Note: the PDK is modified. The flow below ran on IHP SG13G2 with a modified .lib file, in which the cells' delays, pin capacitances and power were randomly rescaled. The results are therefore not those of the original IHP SG13G2. The other PDK files (.lef, .gds, wire RC) are unchanged.

File: config.mk
export PLATFORM = ihp-sg13g2
export DESIGN_NAME = tdm_1_to_4_demux
export DESIGN_NICKNAME = d
export VERILOG_FILES = /design/src/rtl/tdm_1_to_4_demux.sv
export SDC_FILE = /design/constraint.sdc
export NUM_CORES = 1
export LEC_CHECK = 0
export ABC_AREA = 1
export BUFFER_PORTS_ARGS = -buffer_cell sg13g2_buf_1
export CAP_MARGIN = 20
export CORE_MARGIN = 17
export CORE_UTILIZATION = 54
export CTS_BUF_LIST = sg13g2_buf_8 sg13g2_buf_16
export DETAILED_ROUTE_END_ITERATION = 8
export LIB_FILES = /design/modified/sg13g2_stdcell_typ_1p20V_25C.lib
export PLACE_DENSITY = 0.88
export SETUP_SLACK_MARGIN = 0.4
export SLEW_MARGIN = 40
export SYNTH_ARGS = -nofsm -noshare
export SYNTH_HDL_FRONTEND = slang
export SYNTH_SLANG_ARGS = --single-unit
File: constraint.sdc
create_clock -name clk -period 2.5 [get_ports clk]
set_clock_uncertainty 0.2 [all_clocks]
set_input_delay 0.25 -clock clk [delete_from_list [all_inputs] [get_ports clk]]
set_output_delay 0.25 -clock clk [all_outputs]
set_load 0.03 [all_outputs]
File: src/rtl/tdm_1_to_4_demux.sv
// -----------------------------------------------------------------------------
// tdm_1_to_4_demux
//
// De-interleaves a TDM sample stream (slot order 0,1,2,3) into four parallel
// channels. Incoming samples fill a working buffer; each completed four-slot
// frame moves to a held output buffer that the consumer drains with a
// valid/ready handshake. There is no input backpressure, so a frame that
// completes while the output buffer is still full is dropped and flagged.
//
// Optional feature macro: DEMUX_SYNC_CHECK_EN
//   defined   : in_frame seen at a non-zero slot abandons the partial frame,
//               restarts at slot 0 with that sample, and pulses sync_err.
//   undefined : in_frame is ignored, the slot counter free-runs on in_valid,
//               and sync_err is tied low.
//
// Ports
//   clk        rising-edge clock
//   rst        asynchronous, active-high reset
//   in_data    incoming TDM sample (WIDTH bits)
//   in_valid   in_data valid this cycle
//   in_frame   marks in_data as slot 0 (only meaningful with in_valid)
//   out0..out3 channels 0..3 of the last completed frame
//   out_valid  a completed frame is held on out0..out3
//   out_ready  consumer accepts the held frame when out_valid && out_ready
//   slot       slot index the next accepted sample will fill (registered)
//   sync_err   one-cycle pulse: frame-start misalignment detected
//   overrun    one-cycle pulse: completed frame dropped, output buffer full
// -----------------------------------------------------------------------------
module tdm_1_to_4_demux #(
    parameter int WIDTH = 8
) (
    input  logic             clk,
    input  logic             rst,
    input  logic [WIDTH-1:0] in_data,
    input  logic             in_valid,
    input  logic             in_frame,
    output logic [WIDTH-1:0] out0,
    output logic [WIDTH-1:0] out1,
    output logic [WIDTH-1:0] out2,
    output logic [WIDTH-1:0] out3,
    output logic             out_valid,
    input  logic             out_ready,
    output logic [1:0]       slot,
    output logic             sync_err,
    output logic             overrun
);

    logic [1:0]       slot_q,      slot_d;
    logic [WIDTH-1:0] w_q   [4];
    logic [WIDTH-1:0] w_d   [4];
    logic [WIDTH-1:0] out_q [4];
    logic [WIDTH-1:0] out_d [4];
    logic             out_valid_q, out_valid_d;
    logic             sync_err_q,  sync_err_d;
    logic             overrun_q,   overrun_d;

    // Resynchronisation request: a frame start arriving anywhere but slot 0.
    logic             resync;

`ifdef DEMUX_SYNC_CHECK_EN
    assign resync = in_valid && in_frame && (slot_q != 2'd0);
`else
    logic unused_in_frame;
    assign unused_in_frame = in_frame;
    assign resync          = 1'b0;
`endif

    always_comb begin
        slot_d      = slot_q;
        w_d         = w_q;
        out_d       = out_q;
        out_valid_d = out_valid_q;
        sync_err_d  = 1'b0;
        overrun_d   = 1'b0;

        // Handshake first; a completion in the same cycle may re-set out_valid.
        if (out_valid_q && out_ready) begin
            out_valid_d = 1'b0;
        end

        if (in_valid) begin
            if (resync) begin
                // Partial frame abandoned; this sample starts a new frame.
                w_d[0]     = in_data;
                slot_d     = 2'd1;
                sync_err_d = 1'b1;
            end else begin
                w_d[slot_q] = in_data;
                slot_d      = slot_q + 2'd1;
                if (slot_q == 2'd3) begin
                    // Output buffer is free if empty or being drained this cycle.
                    if (!out_valid_q || out_ready) begin
                        out_d[0]    = w_q[0];
                        out_d[1]    = w_q[1];
                        out_d[2]    = w_q[2];
                        out_d[3]    = in_data;
                        out_valid_d = 1'b1;
                    end else begin
                        overrun_d = 1'b1;
                    end
                end
            end
        end
    end

    always_ff @(posedge clk or posedge rst) begin
        if (rst) begin
            slot_q      <= 2'd0;
            out_valid_q <= 1'b0;
            sync_err_q  <= 1'b0;
            overrun_q   <= 1'b0;
        end else begin
            slot_q      <= slot_d;
            out_valid_q <= out_valid_d;
            sync_err_q  <= sync_err_d;
            overrun_q   <= overrun_d;
        end
    end

    generate
        for (genvar gi = 0; gi < 4; gi++) begin : g_buf
            always_ff @(posedge clk or posedge rst) begin
                if (rst) begin
                    w_q[gi]   <= '0;
                    out_q[gi] <= '0;
                end else begin
                    w_q[gi]   <= w_d[gi];
                    out_q[gi] <= out_d[gi];
                end
            end
        end
    endgenerate

    assign out0      = out_q[0];
    assign out1      = out_q[1];
    assign out2      = out_q[2];
    assign out3      = out_q[3];
    assign out_valid = out_valid_q;
    assign slot      = slot_q;
    assign sync_err  = sync_err_q;
    assign overrun   = overrun_q;

endmodule

File: ihp-sg13g2_excerpts/config.mk
# Some lines of ihp-sg13g2/config.mk
# The design's config.mk overrides what is set with ?=.
export DONT_USE_CELLS += \
sg13g2_lgcp_1 \
sg13g2_sighold \
sg13g2_slgcp_1 \
sg13g2_dfrbp_2
export MIN_ROUTING_LAYER    ?= Metal2
export MAX_ROUTING_LAYER    ?= Metal5
File: ihp-sg13g2_excerpts/tech.lef
# Some lines of ihp-sg13g2/lef/sg13g2_tech.lef
LAYER Metal2
  TYPE ROUTING ;
  DIRECTION VERTICAL ;
  PITCH 0.48 ;
  WIDTH 0.20 ;
END Metal2
LAYER Metal3
  TYPE ROUTING ;
  DIRECTION HORIZONTAL ;
  PITCH 0.42 ;
  WIDTH 0.20 ;
END Metal3
LAYER Metal4
  TYPE ROUTING ;
  DIRECTION VERTICAL ;
  PITCH 0.48 ;
  WIDTH 0.20 ;
END Metal4
LAYER Metal5
  TYPE ROUTING ;
  DIRECTION HORIZONTAL ;
  PITCH 0.42 ;
  WIDTH 0.20 ;
END Metal5
# Some lines of ihp-sg13g2/lef/sg13g2_stdcell.lef
SITE CoreSite
  CLASS CORE ;
  SIZE 0.48 BY 3.78 ;
END CoreSite
File: ihp-sg13g2_excerpts/setRC.tcl
# Some lines of ihp-sg13g2/setRC.tcl
# kohm/um and pF/um, for estimates until the routed wires are extracted.
set_layer_rc -layer Metal2 -resistance 2.53519E-03 -capacitance 1.69121E-04
set_layer_rc -layer Metal3 -resistance 1.54329E-03 -capacitance 1.82832E-04
set_layer_rc -layer Metal4 -resistance 6.31424E-04 -capacitance 1.66454E-04
set_layer_rc -layer Metal5 -resistance 6.84051E-04 -capacitance 8.57431E-05
set_wire_rc -signal -resistance 2.07259E-03 -capacitance 1.73072E-04
set_wire_rc -clock -resistance 2.48603E-03 -capacitance 1.44812E-04
File: ihp-sg13g2_excerpts/modified/cells.lib
/* modified .lib (not the original values) */
/* An excerpt, not the whole library; the values are the modified ones that the flow read. It holds,
   for a selection of cell families, the type with the most instances after synthesis of run 1. It
   also covers part of the worst setup path after layout of run 1. Delay tables are given for some
   arcs of that path, cut to the rows and columns near its slews and loads. Of an arc's conditions,
   only those that set its delay on the path are kept. The other tables are samples, cut to their
   first index points. Everything else is left out. */
/* /design/modified/sg13g2_stdcell_typ_1p20V_25C.lib (modified) */
library (sg13g2_stdcell_typ_1p20V_25C) {
  delay_model : table_lookup;
  capacitive_load_unit (1,pf);
  leakage_power_unit : "1pW";
  time_unit : "1ns";
  voltage_unit : "1V";
  input_threshold_pct_fall : 50;
  input_threshold_pct_rise : 50;
  nom_voltage : 1.2;
  output_threshold_pct_fall : 50;
  output_threshold_pct_rise : 50;
  slew_lower_threshold_pct_fall : 20;
  slew_lower_threshold_pct_rise : 20;
  slew_upper_threshold_pct_fall : 80;
  slew_upper_threshold_pct_rise : 80;
  power_lut_template (POWER_7x7ds1) {
    variable_1 : input_transition_time;
    variable_2 : total_output_net_capacitance;
  }
  lu_table_template (TIMING_DELAY_7x7ds1) {
    variable_1 : input_net_transition;
    variable_2 : total_output_net_capacitance;
  }
  power_lut_template (passive_POWER_7x1ds1) {
    variable_1 : input_transition_time;
  }
  cell (sg13g2_a21oi_1) {
    area : 9.072;
    cell_leakage_power : 204.914;
    pin (Y) {
      direction : "output";
      function : "!((A1*A2)+B1)";
      timing () {
        related_pin : "A1";
        timing_sense : negative_unate;
        timing_type : combinational;
        cell_fall (TIMING_DELAY_7x7ds1) {
          index_1 ("0.174, 0.3294");
          index_2 ("0.001, 0.0234");
          values ( \
            "0.0755737, 0.185515", \
            "0.0975488, 0.236424" \
          );
        }
      }
      timing () {
        related_pin : "B1";
        timing_sense : negative_unate;
        timing_type : combinational;
        when : "(A1 * !A2)";
        cell_rise (TIMING_DELAY_7x7ds1) {
          index_1 ("0.0186, 0.0966");
          index_2 ("0.001, 0.0234");
          values ( \
            "0.0384991, 0.154757", \
            "0.0621826, 0.185414" \
          );
        }
      }
      internal_power () {
        related_pin : "B1";
        rise_power (POWER_7x7ds1) {
          index_1 ("0.0186, 0.0966, 0.174");
          index_2 ("0.001, 0.0234");
          values ( \
            "0.00216068, 0.00259179", \
            "0.00210341, 0.00235201", \
            "0.00225179, 0.00227825" \
          );
        }
      }
    }
    pin (A1) {
      direction : "input";
      capacitance : 0.0029235;
    }
    pin (A2) {
      direction : "input";
      capacitance : 0.00295801;
    }
    pin (B1) {
      direction : "input";
      capacitance : 0.00279194;
    }
  }
  cell (sg13g2_buf_1) {
    area : 7.2576;
    pin (X) {
      direction : "output";
      function : "A";
      timing () {
        related_pin : "A";
        timing_sense : positive_unate;
        timing_type : combinational;
        cell_rise (TIMING_DELAY_7x7ds1) {
          index_1 ("0.0186, 0.0966, 0.174, 0.3294");
          index_2 ("0.0234, 0.039, 0.0648");
          values ( \
            "0.136072, 0.187491, 0.272366", \
            "0.176089, 0.227592, 0.312334", \
            "0.201519, 0.252925, 0.337809", \
            "0.239191, 0.290499, 0.375" \
          );
        }
      }
    }
    pin (A) {
      direction : "input";
      capacitance : 0.00262553;
    }
  }
  cell (sg13g2_buf_2) {
    area : 9.072;
    cell_leakage_power : 386.691;
    pin (X) {
      direction : "output";
      function : "A";
    }
    pin (A) {
      direction : "input";
      capacitance : 0.00303834;
    }
  }
  cell (sg13g2_dfrbpq_1) {
    area : 48.9888;
    cell_leakage_power : 699.407;
    pin (Q) {
      direction : "output";
      function : "IQ";
      timing () {
        related_pin : "CLK";
        timing_sense : non_unate;
        timing_type : rising_edge;
        cell_rise (TIMING_DELAY_7x7ds1) {
          index_1 ("0.0186, 0.0966, 0.174");
          index_2 ("0.001, 0.0234, 0.039");
          values ( \
            "0.189138, 0.268083, 0.320495", \
            "0.234598, 0.314239, 0.366792", \
            "0.265658, 0.345152, 0.397692" \
          );
        }
      }
    }
    pin (CLK) {
      direction : "input";
      capacitance : 0.00254811;
      internal_power () {
        rise_power (passive_POWER_7x1ds1) {
          index_1 ("0.0186, 0.0966, 0.174");
          values ( \
            "0.00762229, 0.00735574, 0.00737396" \
          );
        }
      }
    }
    pin (D) {
      direction : "input";
      capacitance : 0.00130605;
    }
    pin (RESET_B) {
      direction : "input";
      capacitance : 0.00467973;
    }
    ff (IQ,IQN) {
      clear : "RESET_B'";
      clocked_on : "CLK";
      next_state : "D";
    }
  }
  cell (sg13g2_dlygate4sd3_1) {
    area : 16.3296;
    pin (X) {
      direction : "output";
      function : "A";
      timing () {
        related_pin : "A";
        timing_sense : positive_unate;
        timing_type : combinational;
        cell_rise (TIMING_DELAY_7x7ds1) {
          index_1 ("0.0186, 0.0966");
          index_2 ("0.001, 0.0234");
          values ( \
            "0.40716, 0.499087", \
            "0.455089, 0.547061" \
          );
        }
      }
    }
    pin (A) {
      direction : "input";
      capacitance : 0.00174203;
    }
  }
  cell (sg13g2_inv_1) {
    area : 5.4432;
    cell_leakage_power : 110.256;
    pin (Y) {
      direction : "output";
      function : "!(A)";
      timing () {
        related_pin : "A";
        timing_sense : negative_unate;
        timing_type : combinational;
        cell_rise (TIMING_DELAY_7x7ds1) {
          index_1 ("0.0186, 0.0966, 0.174");
          index_2 ("0.001, 0.0234");
          values ( \
            "0.0306414, 0.126496", \
            "0.0593518, 0.189795", \
            "0.0736944, 0.239935" \
          );
        }
      }
      internal_power () {
        related_pin : "A";
        rise_power (POWER_7x7ds1) {
          index_1 ("0.0186, 0.0966, 0.174");
          index_2 ("0.001, 0.0234, 0.039");
          values ( \
            "0.00118433, 0.00152297, 0.00151832", \
            "0.00118398, 0.00133446, 0.00139426", \
            "0.00132709, 0.00129102, 0.00132714" \
          );
        }
      }
    }
    pin (A) {
      direction : "input";
      capacitance : 0.00344094;
    }
  }
  cell (sg13g2_nand2_2) {
    area : 10.8864;
    cell_leakage_power : 420.759;
    pin (Y) {
      direction : "output";
      function : "!(A*B)";
      timing () {
        related_pin : "B";
        timing_sense : negative_unate;
        timing_type : combinational;
        cell_fall (TIMING_DELAY_7x7ds1) {
          index_1 ("0.0966, 0.174");
          index_2 ("0.001, 0.0468");
          values ( \
            "0.088901, 0.263737", \
            "0.109626, 0.31264" \
          );
        }
      }
    }
    pin (A) {
      direction : "input";
      capacitance : 0.00603895;
    }
    pin (B) {
      direction : "input";
      capacitance : 0.00617018;
    }
  }
  cell (sg13g2_nor2_1) {
    area : 7.2576;
    cell_leakage_power : 231.357;
    pin (Y) {
      direction : "output";
      function : "!(A+B)";
    }
    pin (A) {
      direction : "input";
      capacitance : 0.00377044;
    }
    pin (B) {
      direction : "input";
      capacitance : 0.00361963;
    }
  }
  cell (sg13g2_nor2b_2) {
    area : 12.7008;
    pin (Y) {
      direction : "output";
      function : "!(A+!B_N)";
      timing () {
        related_pin : "A";
        timing_sense : negative_unate;
        timing_type : combinational;
        cell_rise (TIMING_DELAY_7x7ds1) {
          index_1 ("0.0966, 0.174, 0.3294, 0.6408");
          index_2 ("0.001, 0.0468");
          values ( \
            "0.0466878, 0.184041", \
            "0.0561499, 0.214598", \
            "0.0692978, 0.267234", \
            "0.0862503, 0.346682" \
          );
        }
      }
    }
    pin (A) {
      direction : "input";
      capacitance : 0.00703285;
    }
    pin (B_N) {
      direction : "input";
      capacitance : 0.00332378;
    }
  }
  cell (sg13g2_o21ai_1) {
    area : 9.072;
    cell_leakage_power : 208.956;
    pin (Y) {
      direction : "output";
      function : "!((A1+A2)*B1)";
      timing () {
        related_pin : "A1";
        timing_sense : negative_unate;
        timing_type : combinational;
        cell_rise (TIMING_DELAY_7x7ds1) {
          index_1 ("0.0186, 0.0966, 0.174");
          index_2 ("0.001, 0.0234");
          values ( \
            "0.0588205, 0.196792", \
            "0.0839065, 0.225308", \
            "0.100218, 0.249713" \
          );
        }
      }
    }
    pin (A1) {
      direction : "input";
      capacitance : 0.00411329;
    }
    pin (A2) {
      direction : "input";
      capacitance : 0.00407553;
    }
    pin (B1) {
      direction : "input";
      capacitance : 0.00391575;
    }
  }
  cell (sg13g2_tielo) {
    area : 7.2576;
    cell_leakage_power : 161.974;
    pin (L_LO) {
      direction : "output";
      function : "0";
    }
  }
  cell (sg13g2_xnor2_1) {
    area : 14.5152;
    cell_leakage_power : 358.371;
    pin (Y) {
      direction : "output";
      function : "!(A^B)";
      timing () {
        related_pin : "A";
        timing_sense : non_unate;
        timing_type : combinational;
        cell_rise (TIMING_DELAY_7x7ds1) {
          index_1 ("0.0186, 0.0966, 0.174");
          index_2 ("0.001, 0.0234, 0.039");
          values ( \
            "0.0565719, 0.193872, 0.287401", \
            "0.0852153, 0.227326, 0.321234", \
            "0.103009, 0.256222, 0.350941" \
          );
        }
      }
    }
    pin (A) {
      direction : "input";
      capacitance : 0.00528448;
    }
    pin (B) {
      direction : "input";
      capacitance : 0.00478301;
    }
  }
}
# results with the modified .lib
# Word level (Yosys, flattened, before mapping)
# Cells that the tools add are included.
[totals]
register_bits = 68
inputBits = 13
output_inout_bits = 37
word_cells = 31
[classes]
addsub = 1
n_lt_le_gt_ge = 2
n_eq_ne = 1
n_mux = 10
bitwise = 1
reduce_logical = 5
[op_table]
columns = ["operator", "n"]
rows = [
  ["$bwmux 32", 1],
  ["$demux 8 s2", 1],
  ["$mux 8", 1],
  ["$mux 1", 7],
  ["$ge 3x3->1 const B", 1],
  ["$lt 3x1->1 const B", 1],
  ["$not 2->3", 1],
  ["$reduce_and 3->1", 1],
  ["$add 2x1->2 const B", 1],
  ["$eq 2x2->1 const B", 1],
  ["$logic_and 1x1->1", 2],
  ["$logic_not 1->1", 1],
  ["$logic_or 1x1->1", 1],
]

# Logic depth before layout (Yosys ltp)
# Gate-level depths: netlist of run 1.
[logic_depth]
ltp_word = 6
ltp_mapped = 6
mapped_depth_nobuf = 4

# Worst setup path before layout of run 1
# No wires, ideal clock.
[synth_timing]
path_kind = "reg2reg"
startpoint = "reg slot_q[0], in the netlist slot[0]"
endpoint = "reg w_q[16] (netlist name)"
setup_time_ps = 146
arrival_time_ps = 1055
required_time_ps = 2154
slack_ps = 1100
stages_incl_launch_ff = 6
path_buffers = 1
period_less_slack_ps = 1400
path_cell_list = "dfrbpq_1 nand2_2 nor2_2 buf_8 nor2_1 a21oi_1"
[synth_via]
elab_chain_cells = 6
word_cells_on_any_way = 7
cone_classes = "order compare: 2; mux: 3; bitwise: 1; reduce/logical: 1"
[synth_lines]
columns = ["element", "line_no", "text"]
rows = [
  ["start, declared", "48", "logic [1:0] slot_q, slot_d;"],
  ["start signal, assigned", "113", "slot_q <= slot_d;"],
  ["$not 2->3 (implied by the code) (*)", "88", "w_d[slot_q] = in_data;"],
  ["$ge 3x3->1 (implied by the code) / $lt 3x1->1 (equally long branches)", "88", ""],
  ["$logic_and 1x1->1 (implied by the code)", "88", ""],
  ["$mux 8 (implied by the code)", "88", ""],
  ["$demux 8 s2 (*)", "88", ""],
  ["$bwmux 32 (*)", "88", ""],
  ["end signal, assigned by index", "127", "w_q[gi] <= w_d[gi];"],
  ["end, declared", "49", "logic [WIDTH-1:0] w_q [4];"],
]
# Mark *: on every way between the ends. The rest lies on a longest branch, timed or not.
# A chain may end at the register's enable or synchronous reset.

# Final worst setup path of run 1
[layout_timing]
startpoint = "in in_valid"
endpoint = "reg out_q (netlist bit out1[1])"
[layout_via]
elab_chain_cells = 1
[layout_lines]
columns = ["element", "line_no", "text"]
rows = [
  ["start, declared", "35", "input logic in_valid,"],
  ["$reduce_and 3->1 (no line)", "n/a", ""],
  ["end signal, assigned by index", "128", "out_q[gi] <= out_d[gi];"],
  ["end, declared", "51", "logic [WIDTH-1:0] out_q [4];"],
]
# Every way passes these cells.

# Use of the excerpt's cells after synthesis of run 1
[synth_cells_by_type]
columns = ["cell_type", "n", "area_um2"]
rows = [
  ["a21oi_1", 88, 798.3],
  ["dfrbpq_1", 60, 2939.3],
  ["inv_1", 36, 196.0],
  ["nor2_1", 24, 174.2],
  ["buf_2", 8, 72.6],
  ["buf_1", 5, 36.3],
  ["xnor2_1", 1, 14.5],
  ["nor2b_2", 1, 12.7],
  ["nand2_2", 1, 10.9],
  ["o21ai_1", 1, 9.1],
  ["tielo", 1, 7.3],
  ["other types (8)", 9, 116.1],
  ["total", 235, 4387.2],
]

# Slew, load and delay along the final worst setup path of run 1
# With extracted wires. A load is pins plus wire; the timer also models wire resistance, so a delay can differ from the table's value at that load.
[layout_launch]
path_kind = "in2reg"
input_arrival_ns = 0.2500
[layout_path_arcs]
columns = ["cell_type", "pins", "edges", "wire_delay_in_ns", "input_transition_ns", "output_load_pF", "cell_delay_ns", "out_arrival_ns"]
rows = [
  ["dlygate4sd3_1", "A -> X", "rise -> rise", 0.0000, 0.0000, 0.0033, 0.4053, 0.6554],
  ["buf_1", "A -> X", "rise -> rise", 0.0000, 0.0422, 0.0248, 0.1527, 0.8081],
  ["nand2_2", "B -> Y", "rise -> fall", 0.0002, 0.1266, 0.0388, 0.2499, 1.0583],
  ["nor2b_2", "A -> Y", "fall -> rise", 0.0005, 0.2357, 0.0152, 0.1152, 1.1740],
  ["buf_1", "A -> X", "rise -> rise", 0.0001, 0.0984, 0.0464, 0.2514, 1.4255],
  ["buf_1", "A -> X", "rise -> rise", 0.0015, 0.2287, 0.0364, 0.2574, 1.6844],
  ["a21oi_1", "A1 -> Y", "rise -> fall", 0.0008, 0.1825, 0.0035, 0.0894, 1.7745],
  ["a21oi_1", "B1 -> Y", "fall -> rise", 0.0000, 0.0595, 0.0052, 0.0734, 1.8480],
]
[layout_capture]
arrival_time_ns = 1.8480
required_time_ns = 2.5158
slack_ns = 0.6678

# results with the modified .lib
==> impl_metrics.env, run 1 <==
export IMPL_violations="fanout limit"
export IMPL_dieArea_mm2=0.0154
export IMPL_placementRows=23
export IMPL_syn_instance_count=235
export IMPL_r2r_cells=6
export IMPL_reg2reg_to="out1[1]$_DFFE_PP0P_"
export IMPL_io_buffer_count=47
export IMPL_pre_cts_ws_ps=761
export IMPL_hold_viol_final=0
export IMPL_yosys_area_share_simple=0.0612
export IMPL_relSlewSlack=0.800
export IMPL_synthXorXnorAreaFrac=0.00662
export IMPL_synth_common_cells="a21oi_1, dfrbpq_1, inv_1"
export IMPL_grt_pass1_wl_um=13500
export IMPL_nets=339
export IMPL_synth_area_per_cell_um2=18.7
export IMPL_grt_overflow=0
export IMPL_hold_start="out_ready"
export IMPL_synthTopCellsByArea="dfrbpq_1, a21oi_1, inv_1, nor2_1, buf_2"
export IMPL_muxShareOfSynthArea=0
export IMPL_cp_start_kind="primary input"
export IMPL_synth_most_common_cell="a21oi_1"
export IMPL_grt_max_degree=17
export IMPL_maxCapViolCount=0
export IMPL_cts_root_buf="buf_8"
export IMPL_path_max_fanout=8
export IMPL_clk_pin_slew_ps=30
export IMPL_worstPathArrival_ps=1850
export IMPL_gp_congestion=0.492
export IMPL_whs_endpoint="out0[2]$_DFFE_PP0P_"
export IMPL_timing_final_max_slew_violations=0
export IMPL_track_usage=0.0812
export IMPL_endpoint_kind="flip-flop"
export IMPL_nWellTaps=0
export IMPL_powerDensity_mw_per_mm2=618
export IMPL_yosysSeqAreaShare=0.670
export IMPL_cts_buffers=17
export IMPL_regToRegSetupSlack_ps=770
export IMPL_period_minus_slack_ps=1830
export IMPL_pin_count=50
export IMPL_viasPerCell=5.89
export IMPL_fin_ws_ps=668
export IMPL_min_delay_path_depth=4
export IMPL_grt_setup_unrepaired="false"
export IMPL_h_tree_depth=4
export IMPL_reg2reg_from="slot[0]$_DFFE_PP0P_"
export IMPL_hp_class="in2reg"
export IMPL_dr_pass1_iters=6
export IMPL_required_ps=2520
export IMPL_drv_fanout=1
export IMPL_synth_flop_cell="dfrbpq_1"
export IMPL_status="finished, violations left"
export IMPL_wl_per_cell_um=25.6
export IMPL_drt_iter0_drc=87
export IMPL_dp_hpwl_um=6200
export IMPL_postCtsSetupRepairBufs=0
export IMPL_core_area_mm2=0.00780
export IMPL_ys_ff_latch=60
export IMPL_clock_sinks=60
export IMPL_setup_violations_final=0
export IMPL_antenna_found_initial=0
export IMPL_ys_types=19
export IMPL_clk_latency_ps=370
export IMPL_tightest_slew_ps=501
export IMPL_yosys_warnings=1
export IMPL_via_count=1931
export IMPL_yosys_area_top_type="dfrbpq_1"
export IMPL_wl_um=8410
export IMPL_period_share=0.733
export IMPL_synth_compound_area_frac=0.184
export IMPL_cts_tree="done"
export IMPL_fillCellCount=326
export IMPL_die_w_um=124
export IMPL_synth_area_mm2=0.00439
export IMPL_grt_pass1_vias=1987
export IMPL_drc_errors=0
export IMPL_diodes=0
export IMPL_synth_comb_area_leader="compound AO/OA/AOI/OAI gates"
export IMPL_fmax_mhz=546
export IMPL_area_delta_synth_final_pct=30.7
export IMPL_p_leak_nw=426
export IMPL_clockBufferDepth=2
export IMPL_dieHeight_um=124
export IMPL_yosysTopAreaCellShare=0.670
export IMPL_ant_nets=0
export IMPL_syn_num_nets=248
export IMPL_tns_ps=0
export IMPL_critical_path_class="in2reg"
export IMPL_start_util=0.562
export IMPL_drive_above_1_share=0.0732
export IMPL_vdd_drop_max_uv=3210
## layout by cell type, fill, tap and decap left out
cell	synthesis	layout
nand3_1	1	1
inv_1	36	39
tielo	1	1
inv_2	1	2
nor2b_2	1	1
dlygate4sd3_1	0	9
nor2_2	1	1
nor3_1	1	1
nor3_2	2	2
nor2b_1	1	1
xor2_1	1	1
nor2_1	24	24
buf_1	5	77
dfrbpq_1	60	60
buf_16	0	16
buf_8	1	1
xnor2_1	1	1
a21oi_1	88	88
nand2_2	1	1
o21ai_1	1	1
## flip-flops by register name, indices dropped and copies added (netlist names)
| signal | count |
|---|---|
| w_q | 24 |
| out0 | 8 |
| out1 | 8 |
| out2 | 8 |
| out3 | 8 |
| slot | 2 |
| out_valid | 1 |
| overrun | 1 |
## final cells by class
type                            count  area (um^2)  area share
Clock buffer                       17          749       0.131
Clock inverter                      4         21.8     0.00380
Inverter                           37          205      0.0358
Multi-Input combinational cell    123         1100       0.193
Sequential cell                    60         2940       0.513
Tie cell                            1         7.26     0.00127
Timing Repair Buffer               86          706       0.123
## where the power goes
part	switching [mW]	internal, mW	total [mW]
Sequential	0.155	1.29	1.44
Combinational	0.612	0.228	0.840
Clock	0.362	0.902	1.26
Total	1.13	2.42	3.55
## layer usage
metal | GRT usage | up-vias | wire, um
Metal5 | 0 | - | 0
Metal4 | 0 | 0 | 160
Metal1 | - | 1001 | -
Metal2 | 0.220 | 897 | 4770
Metal3 | 0.118 | 33 | 3470
## kinds of logic (layout without fill, tap and decap cells)
group,after synthesis,count (layout)
flip-flops,60,60
AND/OR/NAND/NOR,32,32
XOR/XNOR,2,2
buffers and inverters,51,144
other,1,1
AO/OA/AOI/OAI,89,89
## repair_timing
action / CTS / global route
hold endpoints to repair: 20 / 0
gates resized for setup: 0 / 0
hold buffers: 9 / 0
## metrics by stage
stage	power (mW)	hold WS (ps)	area, um^2	instances	utilization
detailed placement	2.28	105	4820	298	0.617
floorplan	1.98	117	4390	235	-
CTS	3.57	20.7	5730	328	0.735
global placement	2.22	101	4820	298	0.617
global route	3.74	42.7	5730	328	0.735
finish	3.55	26.0	5730	328	0.735
## worst max-delay path by stage
stage / cells after the start / slack, ps / end / start
floorplan: 1 / 1050 / out0[0]$_DFFE_PP0P_ / rst
global placement: 7 / 820 / out3[0]$_DFFE_PP0P_ / in_valid
detailed placement: 7 / 760 / out1[6]$_DFFE_PP0P_ / in_valid
CTS: 8 / 720 / out1[7]$_DFFE_PP0P_ / in_valid
global route: 8 / 560 / out3[0]$_DFFE_PP0P_ / in_valid
finish: 8 / 670 / out1[1]$_DFFE_PP0P_ / in_valid
## worst max-delay path, cell delays in order
cell and delay, ps:
dlygate4sd3_1 410, buf_1 150, nand2_2 250, nor2b_2 120, buf_1 250, buf_1 260
a21oi_1 90, a21oi_1 70
Power figures use the tool's default switching activity.
==> run 2: changes to the inputs <==
clock period = 1.9 ns   (was 2.5 ns; I/O delays follow)
# results with the modified .lib
==> run 2 against run 1 <==
Compared with the run above:
- clock power up 32%
- critical path depth shrank 2
- highest routed layer is now Metal5
- sequential power increased by 32%
- combinational power up 38%
- global-route usage increased by 0.059 points
- wire length is 4.0% higher
- worst setup slack got worse by 210 ps
- non-clock buffer count increased by 12
- design area grew 2.3%
- the run still ends with fanout limit unresolved
==> impl_metrics.env, run 2 (synthesis results as in run 1) <==
export IMPL_status="finished, violations left"
export IMPL_violations="fanout limit"
export IMPL_dr_pass1_iters=4
export IMPL_grt_overflow=0
export IMPL_reg2reg_from="slot[0]$_DFFE_PP0P_"
export IMPL_path_max_fanout=8
export IMPL_relSlewSlack=0.894
export IMPL_fmax_mhz=691
export IMPL_largest_register="w_q"
export IMPL_core_area_mm2=0.00780
export IMPL_setup_violations_final=0
export IMPL_nets=351
export IMPL_cts_root_buf="buf_8"
export IMPL_drc_errors=0
export IMPL_hp_class="in2reg"
export IMPL_via_count=2014
export IMPL_cts_tree="done"
export IMPL_fin_ws_ps=453
export IMPL_required_ps=1920
export IMPL_drt_iter0_drc=123
export IMPL_h_tree_depth=4
export IMPL_seqCellArea_mm2=0.00294
export IMPL_period_share=0.762
export IMPL_wl_um=8750
export IMPL_grt_setup_unrepaired="false"
export IMPL_p_leak_nw=411
export IMPL_period_minus_slack_ps=1450
export IMPL_clk_pin_slew_ps=30
export IMPL_start_util=0.562
export IMPL_dieHeight_um=124
export IMPL_timing_final_max_slew_violations=0
export IMPL_hold_viol_final=0
export IMPL_clock_sinks=60
export IMPL_io_buffer_count=47
export IMPL_pin_count=50
export IMPL_dp_hpwl_um=6120
export IMPL_tightest_slew_ps=266
export IMPL_track_usage=0.0817
export IMPL_dieArea_mm2=0.0154
export IMPL_clockBufferDepth=2
export IMPL_power_internal_mw=3.21
export IMPL_regToRegSetupSlack_ps=450
export IMPL_crit_chain="nand2_2, nor2b_2, buf_4, buf_4, a21oi_1, a21oi_1"
export IMPL_maxCapViolCount=0
export IMPL_p_sw_mw=1.51
export IMPL_whs_endpoint="out2[0]$_DFFE_PP0P_"
export IMPL_die_w_um=124
export IMPL_layout_common_cells="a21oi_1, buf_1, dfrbpq_1, inv_1, nor2_1"
export IMPL_endpoint_kind="flip-flop"
export IMPL_ant_nets=0
export IMPL_powerDensity_mw_per_mm2=806
export IMPL_reg2reg_to="out2[6]$_DFFE_PP0P_"
export IMPL_min_delay_path_depth=5
export IMPL_clk_latency_ps=380
export IMPL_cp_start_kind="flip-flop"
export IMPL_critical_path_class="reg2reg"
export IMPL_drive_above_1_share=0.100
export IMPL_cpPeakStageDelay_ps=280
export IMPL_grt_pass1_vias=2044
export IMPL_pre_cts_ws_ps=302
export IMPL_grt_max_degree=17
export IMPL_hold_start="out_ready"
export IMPL_wl_per_cell_um=25.7
export IMPL_gp_congestion=0.492
export IMPL_netSwitchingFraction=0.320
export IMPL_largest_reg_flops=24
export IMPL_final_common_cell="a21oi_1"
export IMPL_power_frac_seq=0.403
export IMPL_worstPathArrival_ps=1470
export IMPL_combPwrFrac=0.245
export IMPL_nWellTaps=0
export IMPL_vdd_drop_max_uv=5740
export IMPL_cts_buffers=17
export IMPL_diodes=0
export IMPL_placementRows=23
export IMPL_drv_fanout=1
export IMPL_grt_pass1_wl_um=13600
export IMPL_area_delta_synth_final_pct=33.7
export IMPL_fillCellCount=299
export IMPL_multi_input_area_mm2=0.00110
export IMPL_viasPerCell=5.92
export IMPL_antenna_found_initial=0
export IMPL_tns_ps=0
export IMPL_cp_slowest_cell="dfrbpq_2"
export IMPL_worstSetupStartpoint="slot[0]$_DFFE_PP0P_"
export IMPL_r2r_cells=6
export IMPL_clock_power_share=0.352
==> run 2: cell types whose count changed in the layout (fill, tap and decap cells not counted), sizes merged <==
cell / previous run / this run
buf: 94 / 105
dlygate4sd3: 9 / 10
==> run 2: metrics by stage <==
step / util / cells / total power [mW] / hold WS (ps) / cell area, um^2
finish: 0.751 / 340 / 4.73 / 59.1 / 5860
detailed placement: 0.624 / 304 / 3.01 / 104 / 4870
global placement: 0.624 / 304 / 2.94 / 101 / 4870
global route: 0.751 / 340 / 4.96 / 54.7 / 5860
CTS: 0.749 / 339 / 4.73 / 39.0 / 5850
floorplan: - / 235 / 2.61 / 72.5 / 4390
==> run 2: cell type report <==
| type | instances | share of cell area |
|---|---|---|
| flip-flops and latches | 60 | 0.502 |
| multi-input cells | 123 | 0.188 |
| repair buffers | 98 | 0.142 |
| clock buffers | 17 | 0.128 |
| inverters | 37 | 0.0353 |
| clock inverters | 4 | 0.00371 |
| tie cells | 1 | 0.00124 |
==> run 2: metal layers <==
metal / track usage / wire (um) / vias up
Metal1: - / - / 1023
Metal2: 0.222 / 4740 / 914
Metal3: 0.118 / 3560 / 72
Metal4: 0.00123 / 391 / 5
Metal5: 0 / 57 / -
==> run 2: how the worst max path moves through the flow <==
| stage | slack [ps] | end | cells after the start |
|---|---|---|---|
| floorplan | 500 | w_q[16]$_DFFE_PP0P_ | 5 |
| finish | 450 | out2[6]$_DFFE_PP0P_ | 6 |
| detailed placement | 300 | out2[3]$_DFFE_PP0P_ | 6 |
| CTS | 410 | out1[0]$_DFFE_PP0P_ | 6 |
| global route | 410 | out1[5]$_DFFE_PP0P_ | 6 |
| global placement | 340 | out1[0]$_DFFE_PP0P_ | 7 |
==> run 2: critical path, delay by kind of cell, from the launching register on <==
family	cells	cell delay, ps
compound gates	2	120
buf+inv	2	350
flops	1	280
simple gates	2	340
==> run 2: power groups by stage <==
stage / combinational, mW / sequential (mW) / clock, mW
3_5_place_dp: 1.11 / 1.90 / 0
3_3_place_gp: 1.06 / 1.88 / 0
6_report: 1.16 / 1.90 / 1.66
2_1_floorplan: 0.443 / 2.16 / 0
4_1_cts: 1.15 / 1.90 / 1.68
5_1_grt: 1.28 / 1.94 / 1.73
==> run 2: repair_timing <==
| action | CTS | global route |
|---|---|---|
| pin swaps | 2 | 1 |
| hold endpoints to repair | 36 | 0 |
| endpoints found under the setup margin | 27 | 30 |
| setup buffers | 4 | 1 |
| gates resized for setup | 2 | 4 |
| hold buffers | 10 | 0 |
